**config.mk**
```make
export PLATFORM = asap7
export DESIGN_NAME = px_adc_responder
export DESIGN_NICKNAME = d
export VERILOG_FILES = /design/src/rtl/px_adc_pkg.sv /design/src/rtl/px_adc_edge_sync.sv /design/src/rtl/px_adc_responder.sv
export SDC_FILE = /design/constraint.sdc
export NUM_CORES = 1
export LEC_CHECK = 0
export BUFFER_PORTS_ARGS = -buffer_cell BUFx2_ASAP7_75t_R
export CORE_MARGIN = 0.75
export CORE_UTILIZATION = 50
export CORNER = BC
export DETAILED_ROUTE_END_ITERATION = 12
export PLACE_DENSITY = 0.72
export SLEW_MARGIN = 5
export SYNTH_ARGS = -nofsm -noshare
export SYNTH_HDL_FRONTEND = slang
export SYNTH_SLANG_ARGS = --single-unit
export TNS_END_PERCENT = 100
```
**constraint.sdc**
```tcl
# times in ps, capacitances in fF
create_clock -name clk -period 270 [get_ports clk]
set_clock_uncertainty 15 [all_clocks]
set_input_delay 54 -clock clk [delete_from_list [all_inputs] [get_ports clk]]
set_output_delay 54 -clock clk [all_outputs]
set_load 1 [all_outputs]
```
**src/rtl/px_adc_pkg.sv**
```systemverilog
// Shared types and constants for the pixel-ADC responder.
// The FSM state encoding and frame-length helper live here.
package px_adc_pkg;

  localparam int DEF_DATA_BITS  = 12;
  localparam int DEF_LEAD_ZEROS = 4;

  typedef enum logic [1:0] {
    IDLE  = 2'd0,
    SHIFT = 2'd1,
    TAIL  = 2'd2
  } state_t;

  function automatic int frame_bits(input int lead_zeros, input int data_bits);
    return lead_zeros + data_bits;
  endfunction

endpackage

```
**src/rtl/px_adc_edge_sync.sv**
```systemverilog
// Brings an asynchronous pin into the clk domain and flags its edges.
// Rise/fall are single-cycle pulses derived from the synchronized level.
module px_adc_edge_sync #(
  parameter int SYNC_STAGES = 2
) (
  input  logic clk,
  input  logic din,
  output logic rise,
  output logic fall
);

  logic [SYNC_STAGES-1:0] sync_q;
  logic                   prev_q;

  // The chain carries no reset so a pin held low through reset does not
  // later look like a fresh edge.
  always_ff @(posedge clk) begin
    sync_q <= {sync_q[SYNC_STAGES-2:0], din};
    prev_q <= sync_q[SYNC_STAGES-1];
  end

  assign rise = sync_q[SYNC_STAGES-1] & ~prev_q;
  assign fall = ~sync_q[SYNC_STAGES-1] & prev_q;

endmodule

```
**src/rtl/px_adc_responder.sv**
```systemverilog
// Serial pixel-ADC stand-in: answers cs/sclk from the capture master with
// frames of leading zeros followed by a sample taken from a valid/ready source.
module px_adc_responder
  import px_adc_pkg::*;
#(
  parameter int DATA_BITS   = DEF_DATA_BITS,
  parameter int LEAD_ZEROS  = DEF_LEAD_ZEROS,
  parameter int SYNC_STAGES = 2
) (
  input  logic                 clk,
  input  logic                 reset,
  input  logic                 adc_cs,
  input  logic                 adc_sclk,
  output logic                 adc_dout,
  output logic                 adc_dout_oe,
  input  logic [DATA_BITS-1:0] sample_data,
  input  logic                 sample_valid,
  output logic                 sample_ready,
  output logic                 frame_done,
  output logic                 underrun,
  output logic                 abort,
  output logic [15:0]          frame_count
);

  localparam int FRAME_BITS = frame_bits(LEAD_ZEROS, DATA_BITS);
  localparam int CNT_W      = $clog2(FRAME_BITS + 1);
  localparam logic [CNT_W-1:0] LAST_BIT = CNT_W'(FRAME_BITS - 1);

  logic                  cs_rise;
  logic                  cs_fall;
  logic                  sclk_rise;
  logic                  sclk_fall;
  state_t                state;
  logic [FRAME_BITS-1:0] shreg;
  logic [CNT_W-1:0]      bit_cnt;
  logic [DATA_BITS-1:0]  last_sample;
  logic [DATA_BITS-1:0]  next_sample;
  logic [FRAME_BITS-1:0] frame_word;

  px_adc_edge_sync #(.SYNC_STAGES(SYNC_STAGES)) u_cs_sync (
    .clk  (clk),
    .din  (adc_cs),
    .rise (cs_rise),
    .fall (cs_fall)
  );

  px_adc_edge_sync #(.SYNC_STAGES(SYNC_STAGES)) u_sclk_sync (
    .clk  (clk),
    .din  (adc_sclk),
    .rise (sclk_rise),
    .fall (sclk_fall)
  );

  // Under-run replays the last delivered sample rather than sending garbage.
  assign next_sample  = sample_valid ? sample_data : last_sample;
  assign frame_word   = FRAME_BITS'(next_sample);
  assign sample_ready = (state == IDLE) && cs_fall && sample_valid;

  always_ff @(posedge clk) begin
    if (reset) begin
      state       <= IDLE;
      shreg       <= '0;
      bit_cnt     <= '0;
      last_sample <= '0;
      adc_dout    <= 1'b0;
      adc_dout_oe <= 1'b0;
      frame_done  <= 1'b0;
      underrun    <= 1'b0;
      abort       <= 1'b0;
      frame_count <= '0;
    end else begin
      frame_done <= 1'b0;
      underrun   <= 1'b0;
      abort      <= 1'b0;
      case (state)
        IDLE: begin
          if (cs_fall) begin
            shreg       <= frame_word;
            adc_dout    <= frame_word[FRAME_BITS-1];
            adc_dout_oe <= 1'b1;
            bit_cnt     <= '0;
            state       <= SHIFT;
            if (sample_valid) last_sample <= sample_data;
            else              underrun    <= 1'b1;
          end
        end
        SHIFT: begin
          // A cs rise outranks a coincident sclk fall, even on the last bit.
          if (cs_rise) begin
            abort       <= 1'b1;
            adc_dout_oe <= 1'b0;
            adc_dout    <= 1'b0;
            state       <= IDLE;
          end else if (sclk_fall) begin
            bit_cnt <= bit_cnt + 1'b1;
            if (bit_cnt == LAST_BIT) begin
              adc_dout_oe <= 1'b0;
              adc_dout    <= 1'b0;
              frame_done  <= 1'b1;
              frame_count <= frame_count + 16'd1;
              state       <= TAIL;
            end else begin
              shreg    <= {shreg[FRAME_BITS-2:0], 1'b0};
              adc_dout <= shreg[FRAME_BITS-2];
            end
          end
        end
        TAIL: begin
          if (cs_rise) state <= IDLE;
        end
        default: state <= IDLE;
      endcase
    end
  end

  logic unused_sclk_rise;
  assign unused_sclk_rise = sclk_rise;

endmodule

```
==> flow_summary_export.csv, run 1 <==
group,metric,value,unit
critical_path,cp_max_fo,9,
global_routing,grt_pass1_wl,1235,µm
pwr,clkPwrFrac,0.319,
critical_path,slowest_stage,"DFFHQNx1",
pwr,comb_power_share,0.135,
routing,top_layer,"M5",
finish,final_area,48.84,µm²
job,drv_cap,0,
pwr,power.density,13570,nW/µm²
clock_tree,cts_buffer_depth,2,
pwr,irDropWorstVdd,2.940,mV
min_path,min_path_cells,2,
logic_synthesis,synth_top_area_frac,0.4093,
timing,worst_slew_pin_slew,85.03,ps
clock_tree,clkTransAtPathRegs,21,ps
logic_synthesis,ys_types,31,
die,core,85.26,µm²
min_path,min-delay-path-class,"input pin to flop",
pwr,leakagePower,0.02863,µW
finish,nets,383,
logic_synthesis,synth.most_common_cell,"DFFHQNx1",
finish,antenna_cells,0,
logic_synthesis,synthTopCellsByArea,"DFFHQNx1 41%, OR3x1 8.3%, OA211x2 6.4%",
critical_path,reg2regPathDepth,6,
pwr,switchingPower,174.8,µW
logic_synthesis,yosys_warnings,1,
logic_synthesis,synth_area_per_cell,0.1325,µm²
timing,fmax,3.809,GHz
clock_tree,cts_setup_buffers,0,
critical_path,path_cells,"INVx1, AND4x1, AND2x2, BUFx2",
logic_synthesis,synth_common_cells,"61 x DFFHQNx1, 41 x OR3x1, 36 x INVx1",
placed_design,place_area,47.39,µm²
min_path,min_from,"adc_cs",
pwr,internal_power,487.8,µW
timing,final.setup.worst_slack,7.453,ps
critical_path,rrSetupSlack,18,ps
routing,wl_m2,302,µm
critical_path,worstPathBufferInverterCount,2,
routing,via_count,3050,
critical_path,critical_path_required,201,ps
logic_synthesis,syn_inst,328,
routing,route.detailed.drc,0,
logic_synthesis,synth_async_sr_flop_share,0,
routing,m4WireLength,62,µm
routing,drtIter0Drc,84,
placed_design,dpl_worst_slack,21.38,ps
placed_design,portBuffers,38,
critical_path,cp-startpoint,"u_cs_sync.prev_q",
critical_path,r2r-start,"bit_cnt[0]",
global_routing,grt_max_degree,23,
routing,wire_per_inst,1.692,µm
timing,relSlewSlack,0.7343,
die,initial_core_util,0.5097,
placed_design,gp_congestion,0.5411,
die,ios,39,
die,dieHeight,10.82,µm
timing,setup_viol,0,
global_routing,grt_overflow,0,
timing,rsz0062_at_grt,"false",
logic_synthesis,synth-main-ff-cell,"DFFHQNx1",
min_path,min_to,"u_cs_sync.sync_q[0]",
clock_tree,htreeDepth,3,
timing,slew_viol_final,0,
die,die_x,10.82,µm
clock_tree,cts_inserted_buffers,9,
critical_path,startpoint_type,"flop",
timing,finalSetupTns,0,ps
routing,drt-vias-per-instance,6.963,
critical_path,crit_arrival,194,ps
finish,drive_above_1_share,0.3054,
critical_path,endpoint_kind,"output pin",
timing,hold_violations,0,
finish,area_growth,12.38,%
timing,timing.final.crit_period,262.5,ps
clock_tree,worstSkewPairLatency,44,ps
routing,drtAntennaViolNets,0,
routing,wirelength,741,µm
status,outcome,"completed",
die,rows,34,
timing,period_share,0.9724,
clock_tree,clock-root-buffer,"BUFx2",
logic_synthesis,synth_fp_nets,345,
placed_design,dp_hpwl,512.8,µm
routing,wl_m3,353,µm
global_routing,grt_pass1_vias,2862,
critical_path,worst-setup-path-type,"flop to output pin",
critical_path,reg2reg_to,"frame_count[11]",
clock_tree,cts_tree,"done",
logic_synthesis,ys_seq_area_frac,0.4093,
critical_path,crit_family,"simple AND/OR/NAND/NOR gates",
critical_path,critPathMaxStageDelay,50,ps
die,die_area,117.1,µm²
timing,hold-worst-slack,3.668,ps
logic_synthesis,syn_area,43.46,µm²
global_routing,gr-usage-all-layers,0.08279,
logic_synthesis,yosys.area.top_type,"DFFHQNx1",
pwr,p_seq_frac,0.545,
logic_synthesis,ys_seq_elements,61,
routing,dr.pass1.iters,4,
pwr,switching_share,0.2638,
clock_tree,cts_sinks,61,
cells by family after synthesis:
kind of cell,count (synthesis),share of synthesized area
compound gates,90,0.2607
flops,61,0.4093
xor+xnor,3,0.01141
simple gates,114,0.2372
buf+inv,60,0.08152
area by class of cell:
cell class	count	area, µm²
clock buffers	15	1.312
fillers	449	36.42
inverters	36	1.575
multi-input cells	207	22.13
flip-flops and latches	61	17.79
well taps	68	1.983
repair buffers	51	4.053
metal layers:
layer / vias to the layer above / track usage
M5: 0 / 0.03190
M6: 0 / 0
M4: 31 / 0.02462
M7: - / 0
M3: 154 / 0.1591
M2: 1637 / 0.1886
M1: 1228 / -
placed cells by master (no fill, tap or decap), drive strengths merged:
cell | netlist | final
AND2 | 6 | 6
AND3 | 18 | 18
AND4 | 3 | 3
AO21 | 5 | 5
AO211 | 1 | 1
AO22 | 2 | 2
AO221 | 1 | 1
AO31 | 1 | 1
AO32 | 2 | 2
AOI21 | 10 | 10
AOI211 | 12 | 12
AOI221 | 1 | 1
BUF | 24 | 66
DFFHQN | 61 | 61
INV | 36 | 36
NAND2 | 20 | 20
NOR2 | 10 | 10
NOR3 | 1 | 1
OA21 | 7 | 7
OA211 | 24 | 24
OAI21 | 24 | 24
OR2 | 4 | 4
OR3 | 42 | 42
OR4 | 7 | 7
OR5 | 3 | 3
XNOR2 | 2 | 2
XOR2 | 1 | 1
how the worst max path moves through the flow:
stage / endpoint / depth (start not counted)
2_1_floorplan: frame_count[15] / 7
3_3_place_gp: frame_count[15] / 6
3_5_place_dp: frame_count[15] / 6
4_1_cts: sample_ready / 4
5_1_grt: sample_ready / 4
6_report: sample_ready / 4
registers in the layout, summed over array words and instances, names as in the netlist:
register / count
shreg: 15
frame_done: 1
bit_cnt: 5
adc_dout_oe: 1
frame_count: 16
underrun: 1
last_sample: 12
adc_dout: 1
u_sclk_sync.prev_q: 1
abort: 1
u_cs_sync.prev_q: 1
u_sclk_sync.sync_q: 2
u_cs_sync.sync_q: 2
state: 2
repair_timing:
action | in CTS | in global routing
gates resized for setup | 0 | 0
hold buffers | 2 | 0
hold endpoints to repair | 2 | 0
power by group through the flow:
stage | clock (µW) | combinational [µW] | sequential (µW)
finish | 212 | 89.8 | 361
global route | 224 | 94.0 | 362
CTS | 212 | 90.0 | 361
detailed placement | 0 | 89.0 | 375
global placement | 0 | 88.8 | 374
floorplan | 0 | 75.0 | 374
stage by stage:
step	total power [µW]	utilization	std cells
2_1_floorplan	448.6	-	328
3_3_place_gp	463.2	0.5557	421
3_5_place_dp	463.6	0.5557	421
4_1_cts	663.2	0.5728	438
5_1_grt	679.5	0.5728	438
6_report	662.7	0.5728	438
worst reg2reg max path: cells and delay by family, from the launching register on:
| kind | cells | stage delay [ps] |
|---|---|---|
| compound gates | 1 | 10 |
| flops | 1 | 48 |
| buf+inv | 1 | 30 |
| simple gates | 4 | 138 |
(Power assumes the default switching activity.)
==> run 2: changes to the inputs <==
--- a/config.mk
+++ b/config.mk
@@ -9,9 +9,10 @@
 export CORE_MARGIN = 0.75
 export CORE_UTILIZATION = 50
 export CORNER = BC
+export CTS_BUF_LIST = BUFx4_ASAP7_75t_R
 export DETAILED_ROUTE_END_ITERATION = 12
 export PLACE_DENSITY = 0.72
-export SLEW_MARGIN = 5
+export SLEW_MARGIN = 30
 export SYNTH_ARGS = -nofsm -noshare
 export SYNTH_HDL_FRONTEND = slang
 export SYNTH_SLANG_ARGS = --single-unit
==> run 2 against run 1 <==
Against the previous run:
- sequential power about the same
- cell area unchanged
- via count down 0.85%
- wire length up 0.94%
- register-to-register slack about the same
- flip-flop and latch count unchanged
- cell count unchanged
- setup slack better by 0.75 ps
- critical path type unchanged
- largest power group unchanged
==> flow_summary_export.csv, run 2 (synthesized netlist as in run 1, its figures left out) <==
group,metric,value,unit
finish,num-fill-cells,455,
finish,area_growth,12.38,%
routing,m4WireLength,56,µm
die,initial_core_util,0.5097,
routing,wl_m3,365,µm
routing,wire_per_inst,1.708,µm
finish,nets,383,
status,outcome,"completed",
job,drv_cap,0,
min_path,min-delay-path-class,"input pin to flop",
critical_path,critical_path_required,201,ps
die,die_x,10.82,µm
pwr,leakagePower,0.02869,µW
die,die_area,117.1,µm²
critical_path,critPathMaxStageDelay,49,ps
global_routing,grt_pass1_vias,2871,
clock_tree,cts_setup_buffers,0,
global_routing,grt_pass1_wl,1241,µm
critical_path,path_cells,"INVx1, AND4x1, AND2x2, BUFx2",
placed_design,dp_hpwl,512.8,µm
die,dieHeight,10.82,µm
die,ios,39,
timing,setup_viol,0,
critical_path,rrSetupSlack,17,ps
timing,relSlewSlack,0.7284,
placed_design,dpl_worst_slack,21.38,ps
die,core,85.26,µm²
timing,slew_viol_final,0,
critical_path,crit_family,"simple AND/OR/NAND/NOR gates",
placed_design,gp_congestion,0.5411,
clock_tree,cts_inserted_buffers,9,
finish,layout_common_cells,"61 x DFFHQNx1, 41 x OR3x1, 40 x BUFx2, 36 x INVx1",
finish,final_area,48.84,µm²
finish,mostFrequentLayoutCell,"DFFHQNx1",
finish,drive_above_1_share,0.3054,
critical_path,worstPathBufferInverterCount,2,
critical_path,slowest_stage,"DFFHQNx1",
routing,dr.pass1.iters,4,
clock_tree,cts_buffer_depth,2,
timing,hold_violations,0,
die,rows,34,
routing,route.detailed.drc,0,
critical_path,cp_max_fo,9,
timing,hold-worst-slack,3.916,ps
clock_tree,htreeDepth,3,
timing,worst_slew_pin_slew,86.91,ps
timing,rsz0062_at_grt,"false",
pwr,power.density,13710,nW/µm²
routing,wl_m2,303,µm
finish,largest_reg_flops,16,
pwr,irDropWorstVdd,3.000,mV
critical_path,worst-setup-path-type,"flop to output pin",
global_routing,grt_overflow,0,
timing,fmax,3.820,GHz
clock_tree,clock-root-buffer,"BUFx4",
global_routing,gr-usage-all-layers,0.08342,
global_routing,grt_max_degree,23,
critical_path,startpoint_type,"flop",
timing,final.setup.worst_slack,8.199,ps
clock_tree,worstSkewPairLatency,45,ps
clock_tree,clkTransAtPathRegs,15,ps
finish,top_regs,"frame_count x16, shreg x15, last_sample x12",
clock_tree,cts_tree,"done",
placed_design,portBuffers,38,
routing,drtIter0Drc,98,
critical_path,endpoint_kind,"output pin",
routing,drtAntennaViolNets,0,
timing,period_share,0.9696,
clock_tree,cts_sinks,61,
timing,timing.final.crit_period,261.8,ps
timing,finalSetupTns,0,ps
finish,top_register,"frame_count",
clock_tree,post_cts_resized,0,
finish,antenna_cells,0,
routing,drt-vias-per-instance,6.904,
critical_path,crit_arrival,193,ps
placed_design,place_area,47.39,µm²
routing,via_count,3024,
routing,wirelength,748,µm
## run 2: final timing paths
path,startpoint,endpoint,depth (start not counted)
worst max-delay path,u_cs_sync.prev_q,sample_ready,4
worst min-delay path,adc_cs,u_cs_sync.sync_q[0],2
worst max register to register,bit_cnt[0],frame_count[11],6
worst min register to register,u_cs_sync.sync_q[0],u_cs_sync.sync_q[1],1
## run 2: per-layer routing
layer | up-vias | share of wire | GRT usage
M6 | 0 | 0 | 0
M7 | - | 0 | 0
M5 | 0 | 0.031 | 0.03412
M3 | 130 | 0.49 | 0.1599
M2 | 1635 | 0.41 | 0.1899
M4 | 31 | 0.075 | 0.02355
M1 | 1228 | - | -
## run 2: per-stage QoR
stage                 util  cells  total power [µW]
finish              0.5728    438             669.6
global route        0.5728    438             686.3
CTS                 0.5728    438             669.6
detailed placement  0.5557    421             463.6
global placement    0.5557    421             463.2
floorplan                -    328             448.6
## run 2: power breakdown
group	total (µW)	switching, µW	internal [µW]
Clock	216	123	93.8
Combinational	89.9	47.7	42.2
Sequential	363	8.54	355
Total	670	179	491
## run 2: repair_timing
item,in CTS,in global routing
endpoints found under the setup margin,0,0
hold endpoints to repair,2,0
hold buffers,2,0
## run 2: cell type report
type                    instances  area (µm²)  area share
well taps                      68       1.983     0.04060
repair buffers                 51       4.053     0.08299
multi-input cells             207       22.13      0.4531
flip-flops and latches         61       17.79      0.3642
inverters                      36       1.575     0.03224
clock buffers                  10       1.021     0.02090
clock inverters                 5      0.2916    0.005970
## run 2: worst register-to-register path, delay by kind of cell, from the launching register on
kind            cells  stage delay [ps]
simple gates        4              141
compound gates      1               10
flops               1               47
buf+inv             1               29
==> run 3: changes to the inputs <==
--- a/config.mk
+++ b/config.mk
@@ -5,13 +5,15 @@
 export SDC_FILE = /design/constraint.sdc
 export NUM_CORES = 1
 export LEC_CHECK = 0
+export ABC_AREA = 1
 export BUFFER_PORTS_ARGS = -buffer_cell BUFx2_ASAP7_75t_R
 export CORE_MARGIN = 0.75
 export CORE_UTILIZATION = 50
 export CORNER = BC
 export CTS_BUF_LIST = BUFx4_ASAP7_75t_R
 export DETAILED_ROUTE_END_ITERATION = 12
-export PLACE_DENSITY = 0.72
+export GPL_ROUTABILITY_DRIVEN = 0
+export PLACE_DENSITY = 0.71
 export SLEW_MARGIN = 30
 export SYNTH_ARGS = -nofsm -noshare
 export SYNTH_HDL_FRONTEND = slang
==> run 3 against run 2 <==
Against the previous run:
- worst hold slack got worse by 2.4 ps
- clock power grew 4%
- cell count grew 19%
- register-to-register slack better by 31 ps
- setup slack better by 13 ps
==> flow_summary_export.csv, run 3 <==
group,metric,value,unit
status,outcome,"completed",
critical_path,r2r-start,"state[1]",
placed_design,dp.cells,505,
die,core,100.3,µm²
clock_tree,clkTransAtPathRegs,16,ps
clock_tree,cts_inserted_buffers,9,
die,dieHeight,11.56,µm
clock_tree,cts_sinks,61,
timing,worst_slew_pin_slew,111.6,ps
logic_synthesis,syn_area,50.56,µm²
timing,relSlewSlack,0.6513,
global_routing,gr-usage-all-layers,0.07620,
routing,route.detailed.drc,0,
routing,drtIter0Drc,44,
timing,setup_viol,0,
timing,period_share,0.9198,
clock_tree,cts_buffer_depth,2,
min_path,min_path_cells,2,
clock_tree,post_cts_resized,0,
critical_path,rrSetupSlack,48,ps
routing,wire_per_inst,1.504,µm
min_path,min-delay-path-class,"input pin to flop",
routing,m4WireLength,52,µm
critical_path,reg2regPathDepth,7,
global_routing,grt_max_degree,27,
clock_tree,worstSkewPairLatency,46,ps
timing,fmax,4.027,GHz
finish,nets,461,
global_routing,grt_pass1_wl,1338,µm
logic_synthesis,synth_async_sr_flop_share,0,
die,initial_core_util,0.5039,
timing,hold_violations,0,
timing,rsz0062_at_grt,"false",
global_routing,grt_pass1_vias,3102,
routing,wirelength,785,µm
pwr,leakagePower,0.03129,µW
clock_tree,clock-root-buffer,"BUFx4",
critical_path,endpoint_kind,"output pin",
die,die_area,133.5,µm²
job,drv_cap,0,
finish,top_register,"frame_count",
critical_path,worst-setup-path-type,"flop to output pin",
logic_synthesis,ys_seq_area_frac,0.3518,
timing,slew_viol_final,0,
finish,top_regs,"frame_count x16, shreg x15, last_sample x12",
logic_synthesis,ys_seq_elements,61,
routing,dr.pass1.iters,4,
routing,top_layer,"M5",
routing,drtAntennaViolNets,0,
placed_design,portBuffers,38,
critical_path,startpoint_type,"flop",
min_path,min_from,"reset",
critical_path,reg2reg_to,"bit_cnt[2]",
finish,drive_above_1_share,0.2612,
logic_synthesis,synth_area_per_cell,0.1248,µm²
logic_synthesis,syn_inst,405,
finish,area_growth,10.18,%
die,ios,39,
clock_tree,htreeDepth,3,
routing,drt-vias-per-instance,6.103,
finish,antenna_cells,0,
logic_synthesis,synth_top_area_frac,0.3518,
finish,largest_reg_flops,16,
clock_tree,cts_tree,"done",
finish,layout_common_cells,"61 x NOR2x1, 61 x NAND2x1, 61 x DFFHQNx1, 45 x INVx1, 40 x BUFx2",
critical_path,critical_path_required,201,ps
pwr,finalPower,933.5,µW
min_path,min_to,"frame_count[8]",
timing,finalSetupTns,0,ps
timing,timing.final.crit_period,248.3,ps
clock_tree,cts_setup_buffers,0,
logic_synthesis,ys_types,28,
logic_synthesis,synthTopCellsByArea,"DFFHQNx1 35%, NAND2x1 11%, NOR2x1 11%",
logic_synthesis,yosys_warnings,1,
pwr,power.density,16760,nW/µm²
logic_synthesis,synth-main-ff-cell,"DFFHQNx1",
logic_synthesis,yosys.area.top_type,"DFFHQNx1",
timing,hold-worst-slack,1.516,ps
critical_path,crit_arrival,179,ps
routing,wl_m2,328,µm
routing,wl_m3,378,µm
routing,via_count,3186,
pwr,irDropWorstVdd,4.997,mV
global_routing,grt_overflow,0,
die,die_x,11.56,µm
die,rows,37,
finish,stdcell_count,522,
placed_design,dp_hpwl,564.6,µm
critical_path,cp_max_fo,5,
logic_synthesis,synth_common_cells,"61 x DFFHQNx1, 61 x NAND2x1, 61 x NOR2x1",
logic_synthesis,synth_fp_nets,422,
-- run 3: cells by family (layout without fill, tap and decap cells) --
group / Yosys count / count (layout) / synth area share
flip-flops: 61 / 61 / 0.3518
AND/OR/NAND/NOR: 169 / 169 / 0.3400
buffers and inverters: 71 / 114 / 0.08478
AO/OA/AOI/OAI: 104 / 104 / 0.2235
-- run 3: cell type report --
cell class	count	area (µm²)
well taps	74	2.158
inverters	54	2.566
clock buffers	11	1.123
flip-flops and latches	61	17.79
clock inverters	4	0.2333
repair buffers	45	3.353
multi-input cells	273	28.49
fillers	551	44.63
-- run 3: worst max-delay path by stage --
| stage | start | endpoint | cells after the start |
|---|---|---|---|
| finish | state[0] | sample_ready | 4 |
| global route | state[0] | sample_ready | 4 |
| CTS | state[0] | sample_ready | 4 |
| detailed placement | state[1] | shreg[7] | 6 |
| global placement | state[1] | shreg[6] | 6 |
| floorplan | state[1] | frame_count[4] | 7 |
-- run 3: routing by layer --
metal  global-route usage  vias up
M7                      0        -
M4                0.02439       36
M2                 0.1710     1668
M6                      0        0
M1                      -     1357
M3                 0.1466      125
M5                0.03210        0
-- run 3: critical path, cell delays in order (launching register included) --
cell and delay [ps]:
DFFHQNx1 58, NAND2x2 24, NOR2x2 18, AND2x2 19, BUFx2 14
-- run 3: power by group --
group          switching, µW  internal, µW  leakage (µW)
sequential              30.9           388       0.00994
clock                    123           101      0.000968
combinational            189           102        0.0204
-- run 3: metrics by stage --
step           setup WS [ps]    util  area, µm²
6_report               21.65  0.5552      55.71
5_1_grt                13.64  0.5552      55.71
4_1_cts                19.78  0.5552      55.71
3_5_place_dp           46.32  0.5403      54.21
3_3_place_gp           49.72  0.5403      54.21
2_1_floorplan          65.82       -      50.56
-- run 3: repair_timing --
| item | CTS | global route |
|---|---|---|
| setup endpoints to repair | 0 | 0 |
| hold endpoints to repair | 2 | 0 |
| hold buffers | 2 | 0 |
